==> src/rtl/tube_pkg.sv <==
`default_nettype none
// ============================================================================
//  Module      : tube_pkg
//  Description : Shared constants and helpers for the tube digit scanner.
//  Revision    : 1.0 - initial release
// ============================================================================
package tube_pkg;

    // Default geometry of the scanner
    localparam int DEFAULT_DIGITS = 6;
    localparam int DEFAULT_NUM_W  = 5;

    // Widest digit-select bus the helper below can describe
    localparam int MAX_DIGITS = 32;

    // Brightness code meaning "digit on for the whole PWM period"
    localparam logic [3:0] BRIGHT_FULL = 4'hF;

    // All selects inactive (active-low bus, so all ones); slice to DIGITS bits
    function automatic logic [MAX_DIGITS-1:0] dig_off();
        return '1;
    endfunction

endpackage
`default_nettype wire

==> src/rtl/tube_next_idx.sv <==
`default_nettype none
// ============================================================================
//  Module      : tube_next_idx
//  Description : Circular priority search for the next enabled digit below
//                the current one, plus "current digit opens the frame" flag.
//  Revision    : 1.0 - initial release
// ============================================================================
module tube_next_idx #(
    parameter int DIGITS = 6,
    parameter int IDX_W  = 3
) (
    input  logic [IDX_W-1:0]  idx_i,
    input  logic [DIGITS-1:0] dig_en_i,
    output logic [IDX_W-1:0]  next_idx_o,
    output logic              is_first_o,
    output logic              any_en_o
);

    int               w_cand;
    logic [IDX_W-1:0] w_hi;

    // Nearest enabled index below idx (wrapping), highest enabled index overall
    always_comb begin
        next_idx_o = idx_i;
        any_en_o   = |dig_en_i;
        w_hi       = '0;
        w_cand     = 0;
        // Walk from the farthest candidate to the nearest so the nearest wins
        for (int k = DIGITS - 1; k >= 1; k--) begin
            w_cand = (int'(idx_i) >= k) ? (int'(idx_i) - k) : (int'(idx_i) + DIGITS - k);
            if (dig_en_i[w_cand]) begin
                next_idx_o = IDX_W'(w_cand);
            end
        end
        for (int i = 0; i < DIGITS; i++) begin
            if (dig_en_i[i]) begin
                w_hi = IDX_W'(i);
            end
        end
        is_first_o = any_en_o && (w_hi == idx_i);
    end

endmodule
`default_nettype wire

==> src/rtl/tube_scan_ctrl.sv <==
`default_nettype none
// ============================================================================
//  Module      : tube_scan_ctrl
//  Description : Multiplexed tube / 7-seg digit scanner with programmable slot
//                length, anti-ghost blanking, 16-level PWM brightness,
//                disabled-digit skipping and frame-latched digit codes.
//  Revision    : 1.0 - initial release
// ============================================================================
module tube_scan_ctrl
    import tube_pkg::*;
#(
    parameter int DIGITS  = DEFAULT_DIGITS,
    parameter int NUM_W   = DEFAULT_NUM_W,
    parameter int PRESC_W = 16,
    parameter int BLANK   = 2
) (
    input  logic                    clk,
    input  logic                    rst,
    input  logic [PRESC_W-1:0]      scan_div,
    input  logic [3:0]              bright,
    input  logic [DIGITS-1:0]       dig_en,
    input  logic [DIGITS*NUM_W-1:0] nums,
    output logic [DIGITS-1:0]       DIG,
    output logic [NUM_W-1:0]        num,
    output logic                    frame_start
);

    localparam int                    IDX_W       = (DIGITS > 1) ? $clog2(DIGITS) : 1;
    localparam logic [MAX_DIGITS-1:0] ALL_OFF     = dig_off();
    localparam logic [DIGITS-1:0]     DIG_ALL_OFF = ALL_OFF[DIGITS-1:0];
    localparam logic [IDX_W-1:0]      IDX_LAST    = IDX_W'(DIGITS - 1);
    localparam logic [PRESC_W-1:0]    BLANK_CNT   = PRESC_W'(BLANK);

    // Scan state
    logic [IDX_W-1:0]        idx_q,        idx_d;
    logic [PRESC_W-1:0]      slot_cnt_q,   slot_cnt_d;
    logic [3:0]              pwm_cnt_q,    pwm_cnt_d;
    logic [DIGITS*NUM_W-1:0] shadow_q,     shadow_d;

    // Output registers
    logic [DIGITS-1:0]       dig_q,        dig_d;
    logic [NUM_W-1:0]        num_q,        num_d;
    logic                    frame_start_q, frame_start_d;

    // Search results and per-cycle decisions
    logic [IDX_W-1:0]        w_next_idx;
    logic                    w_is_first;
    logic                    w_any_en;
    logic [PRESC_W-1:0]      w_slot_len;
    logic                    w_slot_end;
    logic                    w_frame_begin;
    logic                    w_pwm_on;
    logic                    w_drive;

    tube_next_idx #(
        .DIGITS (DIGITS),
        .IDX_W  (IDX_W)
    ) u_next_idx (
        .idx_i      (idx_q),
        .dig_en_i   (dig_en),
        .next_idx_o (w_next_idx),
        .is_first_o (w_is_first),
        .any_en_o   (w_any_en)
    );

    // Next-state and next-output computation for one clock
    always_comb begin
        // A zero divider would give a 1-cycle slot; clamp it to 2 cycles
        w_slot_len    = (scan_div == '0) ? PRESC_W'(1) : scan_div;
        // >= rather than == so shrinking scan_div mid-slot cannot lock up
        w_slot_end    = (slot_cnt_q >= w_slot_len);
        // Frame opens on the first cycle of the highest enabled digit's slot
        w_frame_begin = (slot_cnt_q == '0) && w_is_first;
        w_pwm_on      = (bright == BRIGHT_FULL) || (pwm_cnt_q <= bright);
        w_drive       = w_any_en && dig_en[idx_q] && (slot_cnt_q >= BLANK_CNT) && w_pwm_on;

        slot_cnt_d    = w_slot_end ? '0 : (slot_cnt_q + PRESC_W'(1));
        idx_d         = w_slot_end ? w_next_idx : idx_q;
        pwm_cnt_d     = pwm_cnt_q + 4'd1;
        shadow_d      = w_frame_begin ? nums : shadow_q;

        dig_d         = w_drive ? ~(DIGITS'(1) << idx_q) : DIG_ALL_OFF;
        // Code follows the scan position regardless of drive, from the latched frame
        num_d         = shadow_q[idx_q*NUM_W +: NUM_W];
        frame_start_d = w_frame_begin;
    end

    // Scan counters, digit index and frame shadow of the codes
    always_ff @(posedge clk or posedge rst) begin
        if (rst) begin
            idx_q      <= IDX_LAST;
            slot_cnt_q <= '0;
            pwm_cnt_q  <= '0;
            shadow_q   <= '0;
        end else begin
            idx_q      <= idx_d;
            slot_cnt_q <= slot_cnt_d;
            pwm_cnt_q  <= pwm_cnt_d;
            shadow_q   <= shadow_d;
        end
    end

    // Registered outputs, forced inactive while in reset
    always_ff @(posedge clk or posedge rst) begin
        if (rst) begin
            dig_q         <= DIG_ALL_OFF;
            num_q         <= '0;
            frame_start_q <= 1'b0;
        end else begin
            dig_q         <= dig_d;
            num_q         <= num_d;
            frame_start_q <= frame_start_d;
        end
    end

    assign DIG         = dig_q;
    assign num         = num_q;
    assign frame_start = frame_start_q;

endmodule
`default_nettype wire

==> config.mk <==
export PLATFORM = asap7
export DESIGN_NAME = tube_scan_ctrl
export DESIGN_NICKNAME = d
export VERILOG_FILES = /design/src/rtl/tube_pkg.sv /design/src/rtl/tube_next_idx.sv /design/src/rtl/tube_scan_ctrl.sv
export SDC_FILE = /design/constraint.sdc
export NUM_CORES = 1
export LEC_CHECK = 0
export ABC_AREA = 1
export BUFFER_PORTS_ARGS = -buffer_cell BUFx2_ASAP7_75t_R
export CAP_MARGIN = 0
export CORE_ASPECT_RATIO = 0.6
export CORE_MARGIN = 2
export CORE_UTILIZATION = 35
export CORNER = BC
export CTS_CLUSTER_SIZE = 28
export DETAILED_ROUTE_END_ITERATION = 16
export PLACE_DENSITY = 0.64
export SYNTH_ARGS = -nofsm -noshare
export SYNTH_HDL_FRONTEND = slang
export SYNTH_HIERARCHICAL = 1
export SYNTH_MINIMUM_KEEP_SIZE = 0
export SYNTH_SLANG_ARGS = --single-unit
==> constraint.sdc <==
# times in ps, capacitances in fF
create_clock -name clk -period 230 [get_ports clk]
set_input_delay 34.5 -clock clk [delete_from_list [all_inputs] [get_ports clk]]
set_output_delay 34.5 -clock clk [all_outputs]
set_load 2 [all_outputs]
==> results of run 1 <==
-- power breakdown --
group	internal [µW]	switching [µW]	total (µW)	leakage [µW]
logic	739	844	1580	0.0381
clock network	143	182	325	0.00139
registers	494	60.5	554	0.00699
total	1380	1090	2460	0.0465
-- final cells by class --
type	count	area, µm²
timing repair buffer	145	12.6
tie	65	2.84
timing repair inverter	1	0.0583
multi-input combinational	316	35.2
clock buffer	10	1.15
inverter	96	4.53
sequential	65	24.6
tap	76	2.22
fill	889	97.0
clock inverter	6	0.816
-- final timing paths --
check,from,end,slack (ps),depth (start not counted)
max in group asynchronous,rst,idx_q[1]$_DFFE_PP0P_,150,3
setup reg to reg,idx_q[1]$_DFFE_PP0P_,idx_q[0]$_DFFE_PP1P_,-4,13
min in group asynchronous,rst,shadow_q[4]$_DFFE_PP0P_,15,2
hold / removal,nums[13],shadow_q[13]$_DFFE_PP0P_,7,3
hold reg to reg,pwm_cnt_q[0]$_DFF_PP0_,pwm_cnt_q[0]$_DFF_PP0_,40,0
setup / recovery,idx_q[1]$_DFFE_PP0P_,idx_q[0]$_DFFE_PP1P_,-4,13
-- timing repair --
item                                    CTS  global route
hold endpoints to repair                  0             0
gates cloned                              0             1
endpoints found under the setup margin   29            30
resized for setup                         7             5
setup buffers                             1            15
pin swaps                                 4            10
-- critical path, cell delays in order (launching register included) --
cell and delay, ps:
DFFASRHQNx1 50, INVx3 18, BUFx6f 19, NAND2x2 11, AND2x2 17, NAND2x1 10, NAND2x1 18, INVx2 10
NAND2x1 11, NAND2x1 8, AOI21x1 12, XOR2x1 18, NAND2x1 8, NAND2x1 9
-- stage by stage --
step | total power (µW) | worst slack, ps | area (µm²)
detailed placement | 2040 | -4.92 | 80.1
floorplan | 1730 | -8.75 | 69.7
finish | 2460 | -3.60 | 84.1
global route | 2550 | -10.5 | 84.1
CTS | 2380 | -1.87 | 82.5
global placement | 2020 | -0.525 | 80.1
-- cells by family after synthesis --
family / count (synthesis)
AOI/OAI and AO/OA: 130
xor gates and xnor gates: 13
adders and majority gates: 2
buffers and inverters: 117
DFF: 65
other: 1
and+or+nand+nor: 171
-- Yosys cell counts, types with 2 or more instances --
cell and n:
INVx1 88, DFFASRHQNx1 65, AO21x1 42, NAND2x1 42, NOR2x1 38, AND3x1 34, OA21x2 21, OAI21x1 20
AOI21x1 18, AND2x2 16, AO22x1 14, BUFx2 11, XOR2x2 9, NAND3x1 8, AO221x1 6, AND4x1 5
INVx2 5, NOR3x1 5, AOI22x1 4, BUFx6f 4, NAND2x2 4, NOR2x2 4, AND4x2 3, BUFx3 3
NAND3x2 3, OAI22x1 3, XOR2x1 3, AND3x4 2, BUFx12f 2, INVx3 2, MAJx2 2, NOR3x2 2
OR5x1 2
-- layer usage --
metal  wire, µm  part of all wire  vias to the layer above
M1            -                 -                     1956
M2          667              0.44                     2722
M3          630              0.42                      306
M4          157              0.10                       40
M5           46             0.031                        0
M6            0                 0                        0
M7            0                 0                        -
-- sequential cells by signal, summed over array words and instances, names as in the netlist --
signal	count
pwm_cnt_q	4
idx_q	3
num	5
shadow_q	30
slot_cnt_q	16
DIG	6
frame_start	1
==> results.py, run 1 <==
metrics = {
    "critical_path": {
        "crit_arrival_ps": 267,
        "end_kind": "register",
        "worst_setup_path_start_kind": "register",
        "crit_type": "register to register",
        "worstPathRequired_ps": 264,
        "cp_max_fo": 8,
    },
    "die": {
        "dieArea_um2": 319,
        "die_x_um": 21.8,
        "fp.dieH_um": 14.7,
        "core_area_um2": 181,
        "row_count": 38,
        "floorplan.initialDensity": 0.366,
        "io_pins": 70,
    },
    "synthesis": {
        "ys_seq_area_frac": 0.372,
        "ys_types": 42,
        "async_flop_share": 1.00,
        "yosys.area.top_type": "DFFASRHQNx1",
        "synth_compound_area_frac": 0.217,
        "syn-cell-area_um2": 66.2,
        "syn_inst": 499,
        "ys_seq_elements": 65,
        "syn_area_per_cell_um2": 0.133,
        "synth_comb_area_leader": "simple AND/OR/NAND/NOR gates",
        "synth-xor-area-share": 0.0321,
        "synthSimpleGateAreaFrac": 0.273,
        "synthAdderAreaFrac": 0.00396,
        "synth_top_area_frac": 0.372,
        "synthFlopType": "DFFASRHQNx1",
        "synth_warnings": 33,
        "yosys-top-cells-area": "DFFASRHQNx1, INVx1, AO21x1",
    },
    "sta": {
        "fin_setup_tns_ps": -31.7,
        "maxSlewViolCount": 0,
        "period_needed_ps": 234,
        "maxSlewHeadroom": 0.570,
        "worstMarginPinSlew_ps": 138,
        "clock.fmax_mhz": 4280,
        "setup_viol": 16,
        "timing.final.crit_share": 1.02,
        "finalWorstSetupSlack_ps": -3.60,
        "finClkSkew_ps": 3.10,
        "finalHoldViolCount": 0,
        "rsz0062_at_grt": "true",
        "hold_ws_ps": 6.62,
    },
    "final_layout": {
        "final_cell_mix": "INVx1, BUFx2, DFFASRHQNx1, TIEHIx1, BUFx3",
        "drive_gt1_frac": 0.357,
        "final_common_cell": "INVx1",
        "fin_cells": 780,
        "area_growth_pct": 27.0,
        "n_antenna_cell": 0,
        "final_core_util": 0.464,
        "fin_nets": 757,
    },
    "routing": {
        "drt-total-wl_um": 1500,
        "drt_iter0_drc": 120,
        "viasPerCell": 6.44,
        "wl_per_cell_um": 1.93,
        "drc_errors": 0,
        "vias": 5024,
        "drtPass1Iterations": 4,
        "drtAntennaViolNets": 0,
    },
    "global_routing": {
        "top_usage_layer": "M2",
        "grt-ovfl-total": 0,
        "grt_max_degree": 34,
        "use_m3": 0.0987,
        "m2_usage": 0.146,
        "grt_pass1_vias": 4628,
        "grt_pass1_wl_um": 2370,
        "grt_usage": 0.0567,
        "use_m4": 0.0198,
    },
    "clock_tree": {
        "cts.htree.levels": 3,
        "numClockSinks": 65,
        "cts_tree": "built",
        "holdBufCountCts": 0,
        "clk_latency_ps": 47,
        "clockBufferDepth": 2,
        "cts_root_buffer": "BUFx4",
        "cts_made_buffers": 9,
        "cts.clk_slew.worst_paths_ps": 19,
    },
    "power": {
        "p_leak_uw": 0.0465,
        "power_density_nw_per_um2": 29300,
        "vdd_drop_max_v": 0.00830,
    },
    "run_status": {
        "violations": "negative setup slack",
        "status": "finished, violations left",
    },
    "place": {
        "dpl.hpwl_um": 1220,
        "placedCellCount": 747,
        "routabilityCongestion": 0.553,
        "io_buffers": 69,
    },
    "hold_path": {
        "hold_class": "input port to register",
    },
    "job": {
        "max_cap_violations": 0,
    },
}
Note: power is estimated with default switching activity, not from simulation.
==> inputs of run 2 (changes only) <==
Settings changed: CORE_UTILIZATION 35 to 30, PLACE_DENSITY 0.64 to 0.58.
==> run 2 against run 1 <==
Compared with the run above: first-iteration DRC count decreased by 7.5%; fmax grew 0.94%; final area increased by 0.10%; cell count increased by 0.51%; global-route usage is 0.41 points lower; sequential cell count unchanged; clock power down 4%; combinational power barely moved; clock skew barely moved; via count is 1.1% higher; the flow still finishes with violations (negative setup slack); non-clock buffer count decreased by 4.
==> results.py, run 2 (synthesized netlist as in run 1, its figures left out) <==
metrics = {
    "clock_tree": {
        "cts.htree.levels": 3,
        "clockBufferDepth": 2,
        "clk_latency_ps": 47,
        "cts_tree": "built",
        "cts_made_buffers": 9,
        "cts.clk_slew.worst_paths_ps": 17,
        "cts_root_buffer": "BUFx4",
        "numClockSinks": 65,
    },
    "sta": {
        "setup_viol": 6,
        "clock.fmax_mhz": 4320,
        "rsz0062_at_grt": "true",
        "finalWorstSetupSlack_ps": -1.42,
        "maxSlewViolCount": 0,
        "timing.final.crit_share": 1.01,
        "worstMarginPinSlew_ps": 112,
        "period_needed_ps": 231,
        "finalHoldViolCount": 0,
        "finClkSkew_ps": 3.09,
        "maxSlewHeadroom": 0.650,
    },
    "final_layout": {
        "seqCellArea_um2": 24.6,
        "drive_gt1_frac": 0.357,
        "final_cell_mix": "INVx1, BUFx2, DFFASRHQNx1, TIEHIx1, BUFx3",
        "n_antenna_cell": 0,
        "multiInputGateArea_um2": 35.5,
        "fill_cells": 1062,
        "largest_register": "shadow_q",
        "fin_nets": 754,
        "largest_reg_flops": 30,
        "final_common_cell": "INVx1",
        "area_growth_pct": 27.1,
    },
    "power": {
        "clkPwrFrac": 0.129,
        "p_leak_uw": 0.0463,
        "netSwitchingPower_uw": 1070,
        "p_total_uw": 2430,
        "power_density_nw_per_um2": 28900,
        "seq_power_share": 0.232,
        "power_frac_comb": 0.640,
        "vdd_drop_max_v": 0.00811,
        "swShare": 0.441,
        "internal-power_uw": 1360,
    },
    "die": {
        "core_area_um2": 217,
        "io_pins": 70,
        "floorplan.initialDensity": 0.306,
        "fp.dieH_um": 15.5,
        "die_x_um": 23.2,
        "row_count": 42,
        "dieArea_um2": 360,
    },
    "routing": {
        "viasPerCell": 6.48,
        "wl_per_cell_um": 2.00,
        "drtPass1Iterations": 4,
        "drc_errors": 0,
        "drt_iter0_drc": 111,
        "drt-m2-wl_um": 701,
        "wl_m3_um": 626,
        "wl_m4_um": 199,
        "drtAntennaViolNets": 0,
        "vias": 5081,
        "drt-total-wl_um": 1570,
    },
    "critical_path": {
        "cp_slowest_stage_delay_ps": 54,
        "crit_type": "register to register",
        "crit_arrival_ps": 266,
        "crit_chain": "INVx3 > BUFx6f > NAND2x1 > OA21x2 > INVx2 > OR2x2 > AOI21x1 > INVx1 > OAI21x1 > AOI21x1 > OAI21x1 > NAND2x1 > NAND2x1",
        "worst-path-buf-inv": 4,
        "worst_setup_path_start_kind": "register",
        "end_kind": "register",
        "worst_path_dominant_cell_family": "compound AO/OA/AOI/OAI gates",
        "slowest_stage": "DFFASRHQNx1",
        "worstPathRequired_ps": 265,
        "crit_path_frequent_cell": "NAND2x1",
        "cp_max_fo": 7,
    },
    "global_routing": {
        "grt_usage": 0.0525,
        "grt_pass1_wl_um": 2440,
        "grt-ovfl-total": 0,
        "grt_pass1_vias": 4625,
        "grt_max_degree": 33,
    },
    "place": {
        "routabilityCongestion": 0.560,
        "dpl.hpwl_um": 1260,
        "place_ws_ps": -5.11,
        "io_buffers": 69,
    },
    "run_status": {
        "violations": "negative setup slack",
        "status": "finished, violations left",
    },
    "hold_path": {
        "hold_class": "input port to register",
    },
    "job": {
        "max_cap_violations": 0,
    },
}
[run 2: stage by stage]
step                       util  setup TNS [ps]  instance area (µm²)  cells  hold slack, ps
after detailed placement  0.371           -11.4                 80.4    753            42.9
after global routing      0.388            -149                 84.2    784            5.16
after CTS                 0.382          -0.241                 82.8    775            1.38
after global placement    0.371           -46.4                 80.4    753            41.8
final                     0.388           -4.12                 84.2    784            7.73
after floorplan               -           -18.6                 69.7    563            40.2
[run 2: path summary, 6_finish.rpt]
| check | cells past startpoint | end | start | slack [ps] |
|---|---|---|---|---|
| max | 13 | idx_q[2]$_DFFE_PP1P_ | idx_q[0]$_DFFE_PP1P_ | -1 |
| min | 3 | shadow_q[27]$_DFFE_PP0P_ | nums[27] | 8 |
| max reg2reg | 13 | idx_q[2]$_DFFE_PP1P_ | idx_q[0]$_DFFE_PP1P_ | -1 |
| min reg2reg | 0 | pwm_cnt_q[0]$_DFF_PP0_ | pwm_cnt_q[0]$_DFF_PP0_ | 40 |
| max in group asynchronous | 4 | slot_cnt_q[0]$_DFF_PP0_ | rst | 138 |
| min in group asynchronous | 3 | pwm_cnt_q[0]$_DFF_PP0_ | rst | 10 |
[run 2: layout make-up]
cell class                      count  share of cell area
Clock buffer                       11              0.0158
Clock inverter                      4             0.00381
Inverter                           96              0.0538
Multi-Input combinational cell    316               0.421
Sequential cell                    65               0.293
Tap cell                           84              0.0291
Tie cell                           65              0.0338
Timing Repair Buffer              141               0.149
Timing Repair inverter              2             0.00139
[run 2: routing by layer]
layer  share of wire  up-vias  GRT usage
M2              0.45     2781      0.139
M7                 0        -          0
M4              0.13       35     0.0270
M1                 -     1947          -
M6                 0        0          0
M5             0.027        0     0.0102
M3              0.40      318     0.0833
[run 2: power groups by stage]
stage | sequential, µW | combinational, µW | clock, µW
final | 564 | 1560 | 313
after CTS | 565 | 1510 | 316
after global placement | 569 | 1460 | 0
after global routing | 569 | 1630 | 331
after detailed placement | 569 | 1470 | 0
after floorplan | 575 | 1150 | 0
[run 2: repair_timing]
action / CTS / global route
setup buffers: 5 / 6
gates resized for setup: 5 / 14
setup endpoints to repair: 27 / 32
hold endpoints to repair: 0 / 2
pin swaps: 4 / 33
cloned: 2 / 2
hold buffers: 0 / 1
[run 2: worst register-to-register path: cells and delay by family (launching register included)]
family                 cells  stage delay, ps
AO/OA/AOI/OAI              5              66
buffers and inverters      4              54
flip-flops                 1              54
AND/OR/NAND/NOR            4              45
